This design was run with a modified .lib file in place of the original IHP SG13G2 PDK's. Gate delays, capacitances and power were changed (see the excerpt below), so these are not the results of the original IHP SG13G2. The PDK's .lef, .gds and wire RC files are unchanged.

<file path="config.mk">
export PLATFORM = ihp-sg13g2
export DESIGN_NAME = add_sub_serial
export DESIGN_NICKNAME = d
export VERILOG_FILES = /design/src/rtl/add_sub_serial.sv
export SDC_FILE = /design/constraint.sdc
export NUM_CORES = 1
export LEC_CHECK = 0
export ABC_AREA = 1
export BUFFER_PORTS_ARGS = -buffer_cell sg13g2_buf_2
export CORE_UTILIZATION = 40
export DETAILED_ROUTE_END_ITERATION = 16
export LIB_FILES = /design/modified/sg13g2_stdcell_typ_1p20V_25C.lib
export SLEW_MARGIN = 0
export SYNTH_ARGS = -nofsm -noshare
export SYNTH_HDL_FRONTEND = slang
export SYNTH_SLANG_ARGS = --single-unit
</file>
<file path="constraint.sdc">
create_clock -name clk -period 0.8 [get_ports clk]
set_input_delay 0.16 -clock clk [delete_from_list [all_inputs] [get_ports clk]]
set_output_delay 0.16 -clock clk [all_outputs]
set_load 0.02 [all_outputs]
</file>
<file path="src/rtl/add_sub_serial.sv">
// Bit-serial adder/subtractor: DIGIT bits per cycle over WIDTH-bit operands,
// with carry-out, signed overflow and a valid/ack result handshake.
module add_sub_serial #(
    parameter int unsigned WIDTH = 8,
    parameter int unsigned DIGIT = 1
) (
    input  logic             clk,
    input  logic             rst_n,
    input  logic             start,
    input  logic             sub,
    input  logic [WIDTH-1:0] a,
    input  logic [WIDTH-1:0] b,
    output logic             busy,
    output logic             out_valid,
    input  logic             ack,
    output logic [WIDTH-1:0] out,
    output logic             cout,
    output logic             ovf
);

    localparam int unsigned N     = WIDTH / DIGIT;
    localparam int unsigned CNT_W = (N > 1) ? $clog2(N) : 1;

    localparam logic [1:0] S_IDLE = 2'd0;
    localparam logic [1:0] S_ADD  = 2'd1;
    localparam logic [1:0] S_DONE = 2'd2;

    logic [1:0]       state_q, state_d;
    logic [WIDTH-1:0] a_q, a_d;
    logic [WIDTH-1:0] b_q, b_d;
    logic             carry_q, carry_d;
    logic [CNT_W-1:0] count_q, count_d;
    logic [WIDTH-1:0] out_q, out_d;
    logic             cout_q, cout_d;
    logic             ovf_q, ovf_d;
    logic             busy_q, busy_d;
    logic             valid_q, valid_d;
    logic             load_c;
    logic [DIGIT:0]   dsum_c;

    // One digit of the ripple sum; bit DIGIT is the carry into the next digit.
    always_comb begin
        dsum_c = (DIGIT+1)'(a_q[DIGIT-1:0]) + (DIGIT+1)'(b_q[DIGIT-1:0])
               + (DIGIT+1)'(carry_q);
    end

    always_comb begin
        state_d = state_q;
        a_d     = a_q;
        b_d     = b_q;
        carry_d = carry_q;
        count_d = count_q;
        out_d   = out_q;
        cout_d  = cout_q;
        ovf_d   = ovf_q;
        load_c  = 1'b0;

        case (state_q)
            S_IDLE: begin
                if (start) begin
                    load_c = 1'b1;
                end
            end
            S_ADD: begin
                out_d   = (out_q >> DIGIT) | (WIDTH'(dsum_c[DIGIT-1:0]) << (WIDTH - DIGIT));
                a_d     = a_q >> DIGIT;
                b_d     = b_q >> DIGIT;
                carry_d = dsum_c[DIGIT];
                if (count_q == CNT_W'(N - 1)) begin
                    // Low digit now holds the operand MSBs; b is already inverted for sub.
                    cout_d  = dsum_c[DIGIT];
                    ovf_d   = (a_q[DIGIT-1] == b_q[DIGIT-1]) && (dsum_c[DIGIT-1] != a_q[DIGIT-1]);
                    state_d = S_DONE;
                end else begin
                    count_d = count_q + CNT_W'(1);
                end
            end
            S_DONE: begin
                if (ack) begin
                    if (start) begin
                        load_c = 1'b1;
                    end else begin
                        state_d = S_IDLE;
                    end
                end
            end
            default: begin
                state_d = S_IDLE;
            end
        endcase

        // Operand load shared by IDLE start and back-to-back restart from DONE.
        if (load_c) begin
            a_d     = a;
            b_d     = sub ? ~b : b;
            carry_d = sub;
            count_d = '0;
            out_d   = '0;
            state_d = S_ADD;
        end
    end

    always_comb begin
        busy_d  = (state_d == S_ADD);
        valid_d = (state_d == S_DONE);
    end

    always_ff @(posedge clk or negedge rst_n) begin
        if (!rst_n) begin
            state_q <= S_IDLE;
            a_q     <= '0;
            b_q     <= '0;
            carry_q <= 1'b0;
            count_q <= '0;
            out_q   <= '0;
            cout_q  <= 1'b0;
            ovf_q   <= 1'b0;
            busy_q  <= 1'b0;
            valid_q <= 1'b0;
        end else begin
            state_q <= state_d;
            a_q     <= a_d;
            b_q     <= b_d;
            carry_q <= carry_d;
            count_q <= count_d;
            out_q   <= out_d;
            cout_q  <= cout_d;
            ovf_q   <= ovf_d;
            busy_q  <= busy_d;
            valid_q <= valid_d;
        end
    end

    assign busy      = busy_q;
    assign out_valid = valid_q;
    assign out       = out_q;
    assign cout      = cout_q;
    assign ovf       = ovf_q;

endmodule

</file>
<file path="ihp-sg13g2_excerpts/config.mk">
# From ihp-sg13g2/config.mk (excerpt)
# The design's config.mk overrides what is set with ?=.
export DONT_USE_CELLS += \
sg13g2_lgcp_1 \
sg13g2_sighold \
sg13g2_slgcp_1 \
sg13g2_dfrbp_2
export IO_PLACER_V ?= Metal2
export IO_PLACER_H ?= Metal3
export MIN_ROUTING_LAYER    ?= Metal2
export MAX_ROUTING_LAYER    ?= Metal5
</file>
<file path="ihp-sg13g2_excerpts/tech.lef">
# From ihp-sg13g2/lef/sg13g2_tech.lef (excerpt)
LAYER Metal1
  TYPE ROUTING ;
  DIRECTION HORIZONTAL ;
  PITCH 0.42 ;
  WIDTH 0.16 ;
END Metal1
LAYER Metal2
  TYPE ROUTING ;
  DIRECTION VERTICAL ;
  PITCH 0.48 ;
  WIDTH 0.20 ;
END Metal2
LAYER Metal3
  TYPE ROUTING ;
  DIRECTION HORIZONTAL ;
  PITCH 0.42 ;
  WIDTH 0.20 ;
END Metal3
LAYER Metal4
  TYPE ROUTING ;
  DIRECTION VERTICAL ;
  PITCH 0.48 ;
  WIDTH 0.20 ;
END Metal4
LAYER Metal5
  TYPE ROUTING ;
  DIRECTION HORIZONTAL ;
  PITCH 0.42 ;
  WIDTH 0.20 ;
END Metal5
# From ihp-sg13g2/lef/sg13g2_stdcell.lef (excerpt)
SITE CoreSite
  CLASS CORE ;
  SIZE 0.48 BY 3.78 ;
END CoreSite
</file>
<file path="ihp-sg13g2_excerpts/setRC.tcl">
# From ihp-sg13g2/setRC.tcl (excerpt)
# kohm/um and pF/um, for estimates until the routed wires are extracted.
set_layer_rc -layer Metal2 -resistance 2.53519E-03 -capacitance 1.69121E-04
set_layer_rc -layer Metal3 -resistance 1.54329E-03 -capacitance 1.82832E-04
set_layer_rc -layer Metal4 -resistance 6.31424E-04 -capacitance 1.66454E-04
set_layer_rc -layer Metal5 -resistance 6.84051E-04 -capacitance 8.57431E-05
set_wire_rc -signal -resistance 2.07259E-03 -capacitance 1.73072E-04
set_wire_rc -clock -resistance 2.48603E-03 -capacitance 1.44812E-04
</file>
<file path="ihp-sg13g2_excerpts/modified/cells.lib">
/* modified .lib: these are not the original PDK's values */
/* An excerpt, not the whole library; the values are the modified ones that the flow read. Cells:
   for some kinds of gate, the type with the most instances after synthesis (run 1). Some cells of
   the worst setup path after layout (run 1) are included. Delay tables are given for some arcs of
   that path, cut to the rows and columns near its slews and loads. Further tables are examples,
   with their first few index points only. Everything else is left out. */
/* /design/modified/sg13g2_stdcell_typ_1p20V_25C.lib (modified) */
library (sg13g2_stdcell_typ_1p20V_25C) {
  delay_model : table_lookup;
  capacitive_load_unit (1,pf);
  leakage_power_unit : "1pW";
  time_unit : "1ns";
  voltage_unit : "1V";
  input_threshold_pct_fall : 50;
  input_threshold_pct_rise : 50;
  nom_voltage : 1.2;
  output_threshold_pct_fall : 50;
  output_threshold_pct_rise : 50;
  slew_lower_threshold_pct_fall : 20;
  slew_lower_threshold_pct_rise : 20;
  slew_upper_threshold_pct_fall : 80;
  slew_upper_threshold_pct_rise : 80;
  power_lut_template (POWER_7x7ds1) {
    variable_1 : input_transition_time;
    variable_2 : total_output_net_capacitance;
  }
  lu_table_template (TIMING_DELAY_7x7ds1) {
    variable_1 : input_net_transition;
    variable_2 : total_output_net_capacitance;
  }
  power_lut_template (passive_POWER_7x1ds1) {
    variable_1 : input_transition_time;
  }
  cell (sg13g2_a21oi_1) {
    area : 9.072;
    cell_leakage_power : 252.994;
    pin (Y) {
      direction : "output";
      function : "!((A1*A2)+B1)";
      max_capacitance : 0.3;
      timing () {
        related_pin : "A1";
        timing_sense : negative_unate;
        timing_type : combinational;
        cell_rise (TIMING_DELAY_7x7ds1) {
          index_1 ("0.0186, 0.0966, 0.174");
          index_2 ("0.001, 0.0234");
          values ( \
            "0.0375282, 0.142962", \
            "0.0581182, 0.16893", \
            "0.0693893, 0.190762" \
          );
        }
      }
      internal_power () {
        related_pin : "B1";
        rise_power (POWER_7x7ds1) {
          index_1 ("0.0186, 0.0966");
          index_2 ("0.001, 0.0234");
          values ( \
            "0.00174178, 0.0020893", \
            "0.00169561, 0.00189601" \
          );
        }
      }
    }
    pin (A1) {
      direction : "input";
      capacitance : 0.00295364;
    }
    pin (A2) {
      direction : "input";
      capacitance : 0.0029885;
    }
    pin (B1) {
      direction : "input";
      capacitance : 0.00282072;
    }
  }
  cell (sg13g2_buf_2) {
    area : 9.072;
    pin (X) {
      direction : "output";
      function : "A";
      max_capacitance : 0.6;
      timing () {
        related_pin : "A";
        timing_sense : positive_unate;
        timing_type : combinational;
        cell_rise (TIMING_DELAY_7x7ds1) {
          index_1 ("0.0186, 0.0966, 0.174");
          index_2 ("0.001, 0.0468");
          values ( \
            "0.045976, 0.103486", \
            "0.0766769, 0.135073", \
            "0.0965411, 0.156152" \
          );
        }
      }
    }
    pin (A) {
      direction : "input";
      capacitance : 0.00251449;
    }
  }
  cell (sg13g2_buf_8) {
    area : 23.5872;
    cell_leakage_power : 1503.14;
    pin (X) {
      direction : "output";
      function : "A";
      max_capacitance : 2.4;
    }
    pin (A) {
      direction : "input";
      capacitance : 0.00822315;
    }
  }
  cell (sg13g2_dfrbpq_1) {
    area : 48.9888;
    cell_leakage_power : 668.776;
    pin (Q) {
      direction : "output";
      function : "IQ";
      max_capacitance : 0.3;
    }
    pin (CLK) {
      direction : "input";
      capacitance : 0.00224344;
      internal_power () {
        rise_power (passive_POWER_7x1ds1) {
          index_1 ("0.0186, 0.0966, 0.174");
          values ( \
            "0.0131457, 0.012686, 0.0127174" \
          );
        }
      }
    }
    pin (D) {
      direction : "input";
      capacitance : 0.00114989;
    }
    pin (RESET_B) {
      direction : "input";
      capacitance : 0.00412019;
    }
    ff (IQ,IQN) {
      clear : "RESET_B'";
      clocked_on : "CLK";
      next_state : "D";
    }
  }
  cell (sg13g2_dfrbpq_2) {
    area : 50.8032;
    pin (Q) {
      direction : "output";
      function : "IQ";
      max_capacitance : 0.6;
      timing () {
        related_pin : "CLK";
        timing_sense : non_unate;
        timing_type : rising_edge;
        cell_rise (TIMING_DELAY_7x7ds1) {
          index_1 ("0.0186, 0.0966, 0.174");
          index_2 ("0.001, 0.0468");
          values ( \
            "0.155755, 0.222498", \
            "0.190676, 0.25741", \
            "0.214565, 0.281284" \
          );
        }
      }
    }
    pin (CLK) {
      direction : "input";
      capacitance : 0.00225104;
    }
    pin (D) {
      direction : "input";
      capacitance : 0.00115286;
    }
    pin (RESET_B) {
      direction : "input";
      capacitance : 0.00415588;
    }
    ff (IQ,IQN) {
      clear : "RESET_B'";
      clocked_on : "CLK";
      next_state : "D";
    }
  }
  cell (sg13g2_inv_1) {
    area : 5.4432;
    cell_leakage_power : 78.124;
    pin (Y) {
      direction : "output";
      function : "!(A)";
      max_capacitance : 0.3;
    }
    pin (A) {
      direction : "input";
      capacitance : 0.00212191;
    }
  }
  cell (sg13g2_inv_4) {
    area : 10.8864;
    pin (Y) {
      direction : "output";
      function : "!(A)";
      max_capacitance : 1.2;
      timing () {
        related_pin : "A";
        timing_sense : negative_unate;
        timing_type : combinational;
        cell_fall (TIMING_DELAY_7x7ds1) {
          index_1 ("0.0186, 0.0966, 0.174");
          index_2 ("0.001, 0.0936");
          values ( \
            "0.012849, 0.0569703", \
            "0.0252644, 0.0929648", \
            "0.0315478, 0.119785" \
          );
        }
      }
    }
    pin (A) {
      direction : "input";
      capacitance : 0.00830361;
    }
  }
  cell (sg13g2_mux2_1) {
    area : 18.144;
    cell_leakage_power : 406.459;
    pin (X) {
      direction : "output";
      function : "(!S*A0)+(S*A1)";
      max_capacitance : 0.3;
      timing () {
        related_pin : "A0";
        timing_sense : positive_unate;
        timing_type : combinational;
        cell_rise (TIMING_DELAY_7x7ds1) {
          index_1 ("0.0186, 0.0966, 0.174");
          index_2 ("0.001, 0.0234, 0.039");
          values ( \
            "0.0575442, 0.108982, 0.141314", \
            "0.0834113, 0.135091, 0.167494", \
            "0.101014, 0.153344, 0.185851" \
          );
        }
      }
    }
    pin (A0) {
      direction : "input";
      capacitance : 0.00191858;
    }
    pin (A1) {
      direction : "input";
      capacitance : 0.00199038;
    }
    pin (S) {
      direction : "input";
      capacitance : 0.00348471;
    }
  }
  cell (sg13g2_nand2_1) {
    area : 7.2576;
    cell_leakage_power : 142.992;
    pin (Y) {
      direction : "output";
      function : "!(A*B)";
      max_capacitance : 0.3;
      internal_power () {
        related_pin : "B";
        rise_power (POWER_7x7ds1) {
          index_1 ("0.0186, 0.0966");
          index_2 ("0.001, 0.0234");
          values ( \
            "0.0022826, 0.00245524", \
            "0.00210409, 0.00229595" \
          );
        }
      }
    }
    pin (A) {
      direction : "input";
      capacitance : 0.00196243;
    }
    pin (B) {
      direction : "input";
      capacitance : 0.00202512;
    }
  }
  cell (sg13g2_nand3_1) {
    area : 9.072;
    pin (Y) {
      direction : "output";
      function : "!(A*B*C)";
      max_capacitance : 0.3;
      timing () {
        related_pin : "A";
        timing_sense : negative_unate;
        timing_type : combinational;
        cell_fall (TIMING_DELAY_7x7ds1) {
          index_1 ("0.0186, 0.0966, 0.174");
          index_2 ("0.001, 0.0234");
          values ( \
            "0.0492012, 0.201872", \
            "0.0777511, 0.243131", \
            "0.0959092, 0.282608" \
          );
        }
      }
    }
    pin (A) {
      direction : "input";
      capacitance : 0.00195824;
    }
    pin (B) {
      direction : "input";
      capacitance : 0.00204645;
    }
    pin (C) {
      direction : "input";
      capacitance : 0.00202584;
    }
  }
  cell (sg13g2_nor2_1) {
    area : 7.2576;
    cell_leakage_power : 108.63;
    pin (Y) {
      direction : "output";
      function : "!(A+B)";
      max_capacitance : 0.3;
      timing () {
        related_pin : "B";
        timing_sense : negative_unate;
        timing_type : combinational;
        cell_rise (TIMING_DELAY_7x7ds1) {
          index_1 ("0.0966, 0.174");
          index_2 ("0.001, 0.0234, 0.039");
          values ( \
            "0.0507369, 0.176774, 0.255241", \
            "0.0614866, 0.205711, 0.285298" \
          );
        }
      }
    }
    pin (A) {
      direction : "input";
      capacitance : 0.00258458;
    }
    pin (B) {
      direction : "input";
      capacitance : 0.0024812;
    }
  }
  cell (sg13g2_nor2_2) {
    area : 10.8864;
    pin (Y) {
      direction : "output";
      function : "!(A+B)";
      max_capacitance : 0.3;
      timing () {
        related_pin : "B";
        timing_sense : negative_unate;
        timing_type : combinational;
        cell_rise (TIMING_DELAY_7x7ds1) {
          index_1 ("0.0186, 0.0966, 0.174");
          index_2 ("0.0234, 0.039, 0.0648");
          values ( \
            "0.086406, 0.126128, 0.191192", \
            "0.115921, 0.156535, 0.222054", \
            "0.140603, 0.18481, 0.252134" \
          );
        }
      }
    }
    pin (A) {
      direction : "input";
      capacitance : 0.00493282;
    }
    pin (B) {
      direction : "input";
      capacitance : 0.00476367;
    }
  }
  cell (sg13g2_nor3_1) {
    area : 9.072;
    pin (Y) {
      direction : "output";
      function : "!(A+B+C)";
      max_capacitance : 0.3;
      timing () {
        related_pin : "B";
        timing_sense : negative_unate;
        timing_type : combinational;
        cell_fall (TIMING_DELAY_7x7ds1) {
          index_1 ("0.0186, 0.0966");
          index_2 ("0.001, 0.0234");
          values ( \
            "0.0238034, 0.0668253", \
            "0.0483114, 0.107371" \
          );
        }
      }
    }
    pin (A) {
      direction : "input";
      capacitance : 0.00255933;
    }
    pin (B) {
      direction : "input";
      capacitance : 0.00256892;
    }
    pin (C) {
      direction : "input";
      capacitance : 0.00246395;
    }
  }
  cell (sg13g2_o21ai_1) {
    area : 9.072;
    cell_leakage_power : 149.435;
    pin (Y) {
      direction : "output";
      function : "!((A1+A2)*B1)";
      max_capacitance : 0.3;
      timing () {
        related_pin : "A1";
        timing_sense : negative_unate;
        timing_type : combinational;
        cell_rise (TIMING_DELAY_7x7ds1) {
          index_1 ("0.0186, 0.0966");
          index_2 ("0.001, 0.0234");
          values ( \
            "0.0862255, 0.288479", \
            "0.122999, 0.330281" \
          );
        }
      }
    }
    pin (A1) {
      direction : "input";
      capacitance : 0.00320297;
    }
    pin (A2) {
      direction : "input";
      capacitance : 0.00317357;
    }
    pin (B1) {
      direction : "input";
      capacitance : 0.00304915;
    }
  }
  cell (sg13g2_xnor2_1) {
    area : 14.5152;
    cell_leakage_power : 262.935;
    pin (Y) {
      direction : "output";
      function : "!(A^B)";
      max_capacitance : 0.3;
      timing () {
        related_pin : "A";
        timing_sense : non_unate;
        timing_type : combinational;
        cell_rise (TIMING_DELAY_7x7ds1) {
          index_1 ("0.0186, 0.0966, 0.174");
          index_2 ("0.001, 0.0234");
          values ( \
            "0.0614676, 0.210649", \
            "0.0925897, 0.246999", \
            "0.111923, 0.278395" \
          );
        }
      }
    }
    pin (A) {
      direction : "input";
      capacitance : 0.00466609;
    }
    pin (B) {
      direction : "input";
      capacitance : 0.0042233;
    }
  }
}
</file>
Results with the modified .lib:
-- Cells and area after synthesis (run 1), for the excerpt's cell types
- cells by type (cell ; count ; area (um2)):
    dfrbpq_1 ; 32 ; 1567.6
    inv_1 ; 30 ; 163.3
    nand2_1 ; 23 ; 166.9
    a21oi_1 ; 20 ; 181.4
    nor2_1 ; 15 ; 108.9
    xnor2_1 ; 7 ; 101.6
    o21ai_1 ; 6 ; 54.4
    buf_8 ; 4 ; 94.3
    nor3_1 ; 4 ; 36.3
    buf_2 ; 3 ; 27.2
    nand3_1 ; 2 ; 18.1
    mux2_1 ; 1 ; 18.1
    inv_4 ; 1 ; 10.9
    nor2_2 ; 1 ; 10.9
    types not in the excerpt (10) ; 38 ; 460.5
    total ; 187 ; 3020.6

-- Slew, load and delay along the final worst setup path (run 1)
Extracted parasitics: loads include the wires, and delays are computed at the effective capacitance, not at the whole load.
- kind: reg-to-reg
- launch clock arrival: 0.1732 ns
- arc by arc (cell ; pins ; edges ; input wire delay (ns) ; input transition (ns) ; fanout ; load (pF) ; arc delay (ns) ; output arrival (ns)):
    dfrbpq_2 ; CLK->Q ; rise->rise ; 0.0000 ; 0.0275 ; 3 ; 0.0170 ; 0.1829 ; 0.3562
    inv_4 ; A->Y ; rise->fall ; 0.0002 ; 0.0439 ; 3 ; 0.0134 ; 0.0238 ; 0.3801
    nor2_2 ; B->Y ; fall->rise ; 0.0001 ; 0.0158 ; 7 ; 0.0353 ; 0.1155 ; 0.4957
    buf_2 ; A->X ; rise->rise ; 0.0004 ; 0.1380 ; 2 ; 0.0098 ; 0.0987 ; 0.5948
    nand3_1 ; A->Y ; rise->fall ; 0.0001 ; 0.0295 ; 2 ; 0.0078 ; 0.1004 ; 0.6952
    nor2_1 ; B->Y ; fall->rise ; 0.0001 ; 0.0976 ; 1 ; 0.0047 ; 0.0719 ; 0.7672
    nor3_1 ; B->Y ; rise->fall ; 0.0000 ; 0.0606 ; 1 ; 0.0047 ; 0.0454 ; 0.8127
- data arrival time: 0.8128 ns
- required time: 0.8661 ns
- setup slack: 0.0533 ns

Results with the modified .lib:
==> results of run 1 <==
## cells by family (layout without fill, tap and decap cells)
kind of cell | Yosys count | count (layout) | share of synthesized area, %
compound gates | 43 | 43 | 14.7
xor+xnor | 8 | 8 | 3.84
buf+inv | 42 | 99 | 12.0
flops | 32 | 32 | 51.9
mux | 1 | 1 | 0.601
simple gates | 61 | 61 | 16.9
## per-layer routing
metal   vias to the layer above  GRT usage, %
Metal3                       28          7.61
Metal4                        0             0
Metal2                      561          14.3
Metal1                      736             -
Metal5                        -             0
## where the power goes
group / internal (mW) / switching [mW]
combinational: 0.880 / 1.15
sequential: 3.82 / 0.227
clock: 0.328 / 0.318
total: 5.03 / 1.70
## tightest hold or removal path, stage by stage
cell,delay (ns)
buf_2,0.04
inv_1,0.02
a22oi_1,0.04
## final timing paths
kind                                    to   from  depth (start not counted)
worst min-delay path                a_q[5]   a[5]                          3
worst max-delay path            count_q[1]   busy                          6
min in group asynchronous           b_q[5]  rst_n                          1
worst max register to register  count_q[1]   busy                          6
worst min register to register        cout   cout                          2
max in group asynchronous           out[3]  rst_n                          2
## state kept, by name (all words and copies together) (netlist names)
register and count:
count_q 3, a_q 8, ovf 1, cout 1, carry_q 1, busy 1, b_q 8, state_q 1
out 8
## timing repair
action,CTS,global route
setup buffers,2,3
pin swaps,1,1
setup endpoints to repair,6,22
resized for setup,1,6
## cell type report
class,count,area (um^2),share of cell area (%)
Inverter,34,200,5.70
Multi-Input combinational cell,113,1090,31.1
Clock buffer,9,131,3.73
Timing Repair Buffer,56,512,14.6
Sequential cell,32,1570,44.8
## layout by cell type, fill, tap and decap left out, types with 4 or more instances in the layout
cell,n
a21oi_1,20
a21oi_2,6
a22oi_1,10
buf_1,14
buf_2,40
buf_4,9
dfrbpq_1,30
inv_1,30
nand2_1,23
nand2_2,4
nor2_1,15
nor2b_1,9
nor3_1,4
o21ai_1,6
xnor2_1,7
==> impl_metrics.yaml, run 1 <==
timing:
  period_minus_slack_ns: 0.747
  slew_headroom_pct: 94.0
  tightestPinTransition_ns: 0.150
  fin_ws_ns: 0.0533
  drv_fanout: 0
  hold_viol: 0
  slew_viol_final: 0
  min_period_over_period_pct: 93.3
  setup_viol: 0
  fmax_ghz: 1.34
  tns_ns: 0
  holdWs_ns: 0.124
  finClkSkew_ns: 0.00225
  rsz0062_at_grt: "yes"
route:
  first_pass_iters: 4
  wirelength_um: 5080
  drc: 0
  metal4WireLength_um: 130
  wl_metal3_um: 1970
  via_per_inst: 5.43
  antenna_left: 0
  drtIter0Drc: 54
  top_layer_used: "Metal4"
  wl_per_cell_um: 20.8
  wl_metal2_um: 2980
  via_count: 1325
placed_design:
  numPortBuffers: 32
  place_area_mm2: 0.00331
  pre_cts_ws_ns: -0.00624
  placedCellCount: 230
  gp_congestion: 0.454
  dp_hpwl_um: 3950
floorplanning:
  core_mm2: 0.00719
  chipWidth_um: 122
  io_pins: 33
  nWellTaps: 0
  die_y_um: 122
  start_util_pct: 42.0
  dieArea_mm2: 0.0149
  rows: 22
logic_synthesis:
  synth_cell_types: 24
  yosys-top-cells-area: "dfrbpq_1 52%, a21oi_1 6.0%, nand2_1 5.5%, inv_1 5.4%, nor2_1 3.6%"
  synth_most_common_cell: "dfrbpq_1"
  ys_seq_elements: 32
  synthTopCellsByCount: "32 x dfrbpq_1, 30 x inv_1, 23 x nand2_1"
  syn-cell-area_mm2: 0.00302
  ys_seq_area_share_pct: 51.9
  synth_top_area_cell: "dfrbpq_1"
  syn_inst: 187
  synth_top_area_share_pct: 51.9
  ys.flop_type: "dfrbpq_1"
  synthesis.nets: 208
  synth.avg_cell_area_um2: 16.2
  synth_warnings: 1
global_routing:
  grt_antenna_before_repair: 0
  grt_pass1_wl_um: 8130
  track_usage_pct: 5.27
  first_global_vias: 1338
  grt_start_max_net_pins: 9
  gr-total-overflow: 0
layout:
  fillers: 470
  antennaDiodeCount: 0
  area_delta_synth_final_pct: 16.0
  finalNetCount: 267
  stdcell_area_mm2: 0.00350
  final_util_pct: 48.8
  layout-drive-gt1-share_pct: 29.1
  final_cells: 244
clock_tree:
  max-clock-path-buffers: 2
  clk_latency_ns: 0.17
  cts_root_buf: "buf_4"
  hold_buffers: 0
  cts_made_buffers: 9
  path_clk_slew_ns: 0.03
  cts.sinks: 32
  h-tree-depth: 3
  cts_tree: "built"
setup_path:
  cp.required_ns: 0.87
  critPathLaunchType: "flop"
  arrival_ns: 0.81
  crit_slowest_cell: "dfrbpq_2"
  cp_top_family: "simple AND/OR/NAND/NOR gates"
  end_kind: "flop"
  path_buf_inv: 2
  regToRegSetupSlack_ns: 0.05
  path_max_fanout: 7
  path_cells: "inv_4, nor2_2, buf_2, nand3_1, nor2_1, nor3_1"
  cpPeakStageDelay_ns: 0.18
  crit_type: "reg2reg"
pwr:
  powerDensity_mw_per_mm2: 1920
  total_power_mw: 6.73
  leakage_nw: 451
  ir_drop_uv: 12000
flow_run:
  drv_cap: 0
status:
  status: "complete, no violations"
worst_hold_path:
  hold_class: "in2reg"
(Power assumes the default switching activity.)
==> inputs of run 2 (changes only) <==
- ABC_AREA: 1 -> 0
Results with the modified .lib:
==> run 2 against run 1 <==
Non-clock buffer count fell by 4; synthesized cell count fell by 21%; synthesized area fell by 2.0%; core utilization rose by 0.47 points; sequential power rose by 1%; die area fell by 1.5%; maximum frequency rose by 2.6%; combinational power rose by 2%; sequential share of layout area barely moved; largest power group unchanged.
==> impl_metrics.yaml, run 2 <==
setup_path:
  path_buf_inv: 2
  arrival_ns: 0.57
  crit_slowest_cell: "dfrbpq_1"
  end_kind: "output port"
  cp_top_family: "buffers and inverters"
  cpPeakStageDelay_ns: 0.19
  path_max_fanout: 4
  path_cells: "buf_1, buf_2"
  cp.required_ns: 0.64
  crit_type: "reg2out"
  critPathLaunchType: "flop"
placed_design:
  place_area_mm2: 0.00333
  numPortBuffers: 32
  dp_hpwl_um: 4040
  gp_congestion: 0.457
  pre_cts_ws_ns: 0.0186
timing:
  slew_headroom_pct: 93.6
  drv_fanout: 0
  tns_ns: 0
  period_minus_slack_ns: 0.728
  min_period_over_period_pct: 91.0
  tightestPinTransition_ns: 0.161
  slew_viol_final: 0
  rsz0062_at_grt: "no"
  fin_ws_ns: 0.0723
  setup_viol: 0
  hold_viol: 0
  fmax_ghz: 1.37
  finClkSkew_ns: 0.00142
floorplanning:
  rows: 22
  nWellTaps: 0
  dieArea_mm2: 0.0146
  chipWidth_um: 121
  die_y_um: 121
  core_mm2: 0.00711
  io_pins: 33
  start_util_pct: 41.6
layout:
  antennaDiodeCount: 0
  layout-drive-gt1-share_pct: 28.5
  area_delta_synth_final_pct: 18.2
  layout_common_cells: "38 x buf_2, 31 x dfrbpq_1, 30 x mux2_1"
  finalNetCount: 223
  stdcell_area_mm2: 0.00350
  final_common_cell: "buf_2"
  fillers: 408
clock_tree:
  cts_tree: "built"
  cts_made_buffers: 9
  cts.sinks: 32
  hold_buffers: 0
  clk_latency_ns: 0.17
  path_clk_slew_ns: 0.03
  cts_root_buf: "buf_4"
  max-clock-path-buffers: 2
  h-tree-depth: 3
logic_synthesis:
  ys.flop_type: "dfrbpq_1"
  synth.avg_cell_area_um2: 20.0
  synth_top_area_share_pct: 53.0
  synthTopCellsByCount: "32 x dfrbpq_1, 30 x mux2_1, 19 x nand2_1"
  ys_seq_elements: 32
  synth_warnings: 1
  syn-cell-area_mm2: 0.00296
  synthesis.nets: 169
  synth_cell_types: 27
  synth_most_common_cell: "dfrbpq_1"
  synth_top_area_cell: "dfrbpq_1"
  ys_seq_area_share_pct: 53.0
  syn_inst: 148
  yosys-top-cells-area: "dfrbpq_1 53%, mux2_1 18%, nand2_1 4.7%, xor2_1 3.9%, o21ai_1 3.7%"
route:
  wl_per_cell_um: 26.5
  wirelength_um: 5300
  antenna_left: 0
  drtIter0Drc: 61
  via_count: 1188
  drc: 0
  via_per_inst: 5.94
  first_pass_iters: 4
global_routing:
  grt_start_max_net_pins: 9
  first_global_vias: 1259
  grt_pass1_wl_um: 8440
  track_usage_pct: 5.45
  grt_antenna_before_repair: 0
  gr-total-overflow: 0
pwr:
  powerDensity_mw_per_mm2: 1950
  leakage_nw: 461
  ir_drop_uv: 11200
flow_run:
  drv_cap: 0
worst_hold_path:
  hold_class: "in2reg"
status:
  status: "complete, no violations"
## run 2: cell count changes in the layout (fill, tap and decap cells not counted), moves of 5 or more
cell	delta
mux2_1	+29
inv_1	-24
nor2_1	-14
a21oi_1	-13
a22oi_1	-9
nor2b_1	-9
xor2_1	+7
a21oi_2	-6
o21ai_1	+6
xnor2_1	-5
## run 2: path summary, 6_finish.rpt
kind | start | end | slack [ns] | cells past startpoint
min in group asynchronous | rst_n | out[7] | 0.18 | 1
hold / removal | a[6] | a_q[6] | 0.14 | 2
setup reg to reg | state_q[1] | b_q[0] | 0.08 | 4
hold reg to reg | ovf | ovf | 0.27 | 1
setup / recovery | busy | busy | 0.07 | 2
max in group asynchronous | rst_n | b_q[4] | 0.41 | 2
## run 2: worst reg2reg max path, stage delays in order, from the launching register on
cell	delay, ns
dfrbpq_2	0.19
nand2b_2	0.12
buf_4	0.10
mux2_1	0.12
mux2_1	0.09
## run 2: cell type report
cell class / count / area [um^2] / share of cell area (%)
flip-flops and latches: 32 / 1570 / 44.9
multi-input cells: 101 / 1260 / 36.1
repair buffers: 52 / 503 / 14.4
clock buffers: 9 / 131 / 3.73
inverters: 6 / 32.7 / 0.934
## run 2: where the power goes
group,switching [mW],total (mW),internal [mW]
clock,0.322,0.651,0.328
sequential,0.290,4.11,3.82
combinational,0.950,2.07,1.12
total,1.56,6.83,5.27
## run 2: timing repair
action / 4_1_cts / 5_1_grt
gates resized for setup: 0 / 7
hold endpoints to repair: 0 / 0
setup endpoints to repair: 0 / 16
setup buffers: 0 / 1
## run 2: logic make-up after synthesis
| kind of cell | share of synthesized area [%] |
|---|---|
| buffers and inverters | 4.84 |
| AOI/OAI and AO/OA | 7.60 |
| muxes | 18.4 |
| DFF | 53.0 |
| xor gates and xnor gates | 4.91 |
| and+or+nand+nor | 11.3 |
## run 2: per-layer routing
metal	vias up	routed length, um	global-route usage, %
Metal5	-	0	0
Metal4	0	95	0
Metal3	19	2040	7.54
Metal2	532	3170	15.2
Metal1	637	-	-
## run 2: metrics by stage
stage	utilization, %	total power, mW	cells	hold slack, ns
2_1_floorplan	-	5.47	148	0.238
3_3_place_gp	46.9	6.05	190	0.251
3_5_place_dp	46.9	6.16	190	0.265
4_1_cts	48.8	6.83	199	0.130
5_1_grt	49.2	7.23	200	0.121
6_report	49.2	6.83	200	0.135
==> inputs of run 3 (changes only) <==
- CORE_UTILIZATION: 40 -> 42
- PLACE_DENSITY: unset -> 0.67
Results with the modified .lib:
==> run 3 against run 2 <==
Core utilization increased by 3.8 points; wire length decreased by 1.2%; sequential cell count unchanged; via count decreased by 0.51%; count of clock-buffer cells in the layout unchanged; hold slack about the same; global-route usage increased by 0.17 points; setup slack got worse by 0.025 ns; critical path depth increased by 3; sequential power about the same; clock skew about the same; critical path type is now reg2reg; critical endpoint is now a_q[2]; largest cell class unchanged; highest routed layer unchanged.
==> impl_metrics.yaml, run 3 (same netlist as run 2, synthesis figures left out) <==
clock_tree:
  h-tree-depth: 3
  cts_made_buffers: 9
  max-clock-path-buffers: 2
  cts_root_buf: "buf_4"
  hold_buffers: 0
  path_clk_slew_ns: 0.03
  cts_tree: "built"
  cts.sinks: 32
  clk_latency_ns: 0.17
global_routing:
  track_usage_pct: 5.62
  grt_pass1_wl_um: 8430
  first_global_vias: 1258
  grt_start_max_net_pins: 9
  gr-total-overflow: 0
  grt_antenna_before_repair: 0
timing:
  fin_ws_ns: 0.0476
  fmax_ghz: 1.33
  tns_ns: 0
  slew_viol_final: 0
  setup_viol: 0
  slew_headroom_pct: 93.4
  finClkSkew_ns: 0.00166
  tightestPinTransition_ns: 0.167
  min_period_over_period_pct: 94.1
  hold_viol: 0
  drv_fanout: 0
  period_minus_slack_ns: 0.752
layout:
  antennaDiodeCount: 0
  stdcell_area_mm2: 0.00352
  final_common_cell: "buf_2"
  layout_common_cells: "38 x buf_2, 31 x dfrbpq_1, 30 x mux2_1"
  fillers: 384
  final_cells: 203
  finalNetCount: 226
  layout-drive-gt1-share_pct: 28.1
  area_delta_synth_final_pct: 18.9
setup_path:
  regToRegSetupSlack_ns: 0.05
  path_max_fanout: 7
  endpoint: "a_q[2]"
  critPathLaunchType: "flop"
  worstReg2RegStart: "busy"
  end_kind: "flop"
  crit_type: "reg2reg"
  cp.required_ns: 0.86
  arrival_ns: 0.82
  reg2reg_depth: 5
  rr_endpoint: "a_q[2]"
  crit_start: "busy"
route:
  antenna_left: 0
  drtIter0Drc: 51
  wl_metal3_um: 2090
  wl_metal2_um: 3110
  top_layer_used: "Metal4"
  via_count: 1182
  drc: 0
  wirelength_um: 5240
  wl_per_cell_um: 25.8
  via_per_inst: 5.82
  first_pass_iters: 4
  metal4WireLength_um: 38
placed_design:
  pre_cts_ws_ns: -0.0122
  place_area_mm2: 0.00335
  gp_congestion: 0.471
  dp_hpwl_um: 3950
  placedCellCount: 193
  numPortBuffers: 32
pwr:
  ir_drop_uv: 21300
  netSwitchingPower_mw: 1.58
  clock_power_share_pct: 9.6
  powerDensity_mw_per_mm2: 1950
  internal_power_mw: 5.28
  total_power_mw: 6.86
  p_comb_share_pct: 30.6
  sw_frac_of_total_pct: 23.1
  seq_power_share_pct: 59.8
  leakage_nw: 398
flow_run:
  drv_cap: 0
floorplanning:
  start_util_pct: 44.6
  die_y_um: 119
  core_mm2: 0.00663
  nWellTaps: 0
  dieArea_mm2: 0.0141
  rows: 21
  chipWidth_um: 119
  io_pins: 33
status:
  status: "complete, no violations"
worst_hold_path:
  hold_class: "in2reg"
==> run 3: cell count changes in the layout (fill, tap and decap cells not counted) <==
cell and change:
buf_1 +3, nand2_1 -1, nand2_2 +1, nand2b_1 +1, nand2b_2 -1
==> run 3: critical path, stage by stage, from the launching register on <==
cell,delay (ns)
dfrbpq_1,0.18
buf_1,0.09
nand2b_2,0.09
buf_2,0.11
mux2_1,0.10
mux2_1,0.08
==> run 3: metrics by stage <==
stage	hold slack, ns	utilization (%)
floorplan	0.238	-
global placement	0.256	50.6
detailed placement	0.264	50.6
CTS	0.128	52.7
finish	0.135	53.1
global route	0.114	53.1
==> run 3: routing by layer <==
metal / vias up / track usage, %
Metal5: - / 0
Metal4: 0 / 0
Metal3: 11 / 8.09
Metal2: 528 / 15.3
Metal1: 643 / -
==> run 3: cell type report <==
type	instances	area (um^2)	area share, %
inverter	6	32.7	0.928
sequential	32	1570	44.6
multi-input combinational	101	1260	35.8
clock buffer	9	131	3.71
timing repair buffer	55	524	14.9
==> run 3: power by group through the flow <==
| stage | combinational [mW] | clock, mW | sequential (mW) |
|---|---|---|---|
| 2_1_floorplan | 1.30 | 0 | 4.18 |
| 3_3_place_gp | 1.98 | 0 | 4.08 |
| 3_5_place_dp | 2.06 | 0 | 4.11 |
| 5_1_grt | 2.35 | 0.759 | 4.16 |
| 4_1_cts | 2.09 | 0.687 | 4.09 |
| 6_report | 2.10 | 0.661 | 4.10 |
==> run 3: worst min-delay path by stage <==
stage                      end  cells after the start       start
floorplan           count_q[2]                      2  count_q[2]
global placement    count_q[2]                      2  count_q[2]
detailed placement        cout                      1        cout
CTS                     a_q[5]                      2        a[5]
global route            a_q[1]                      2        a[1]
finish                  a_q[5]                      2        a[5]
==> run 3: repair_timing <==
action | CTS | global route
endpoints found under the setup margin | 1 | 24
setup buffers | 1 | 0
pin swaps | 0 | 1
gates resized for setup | 1 | 8
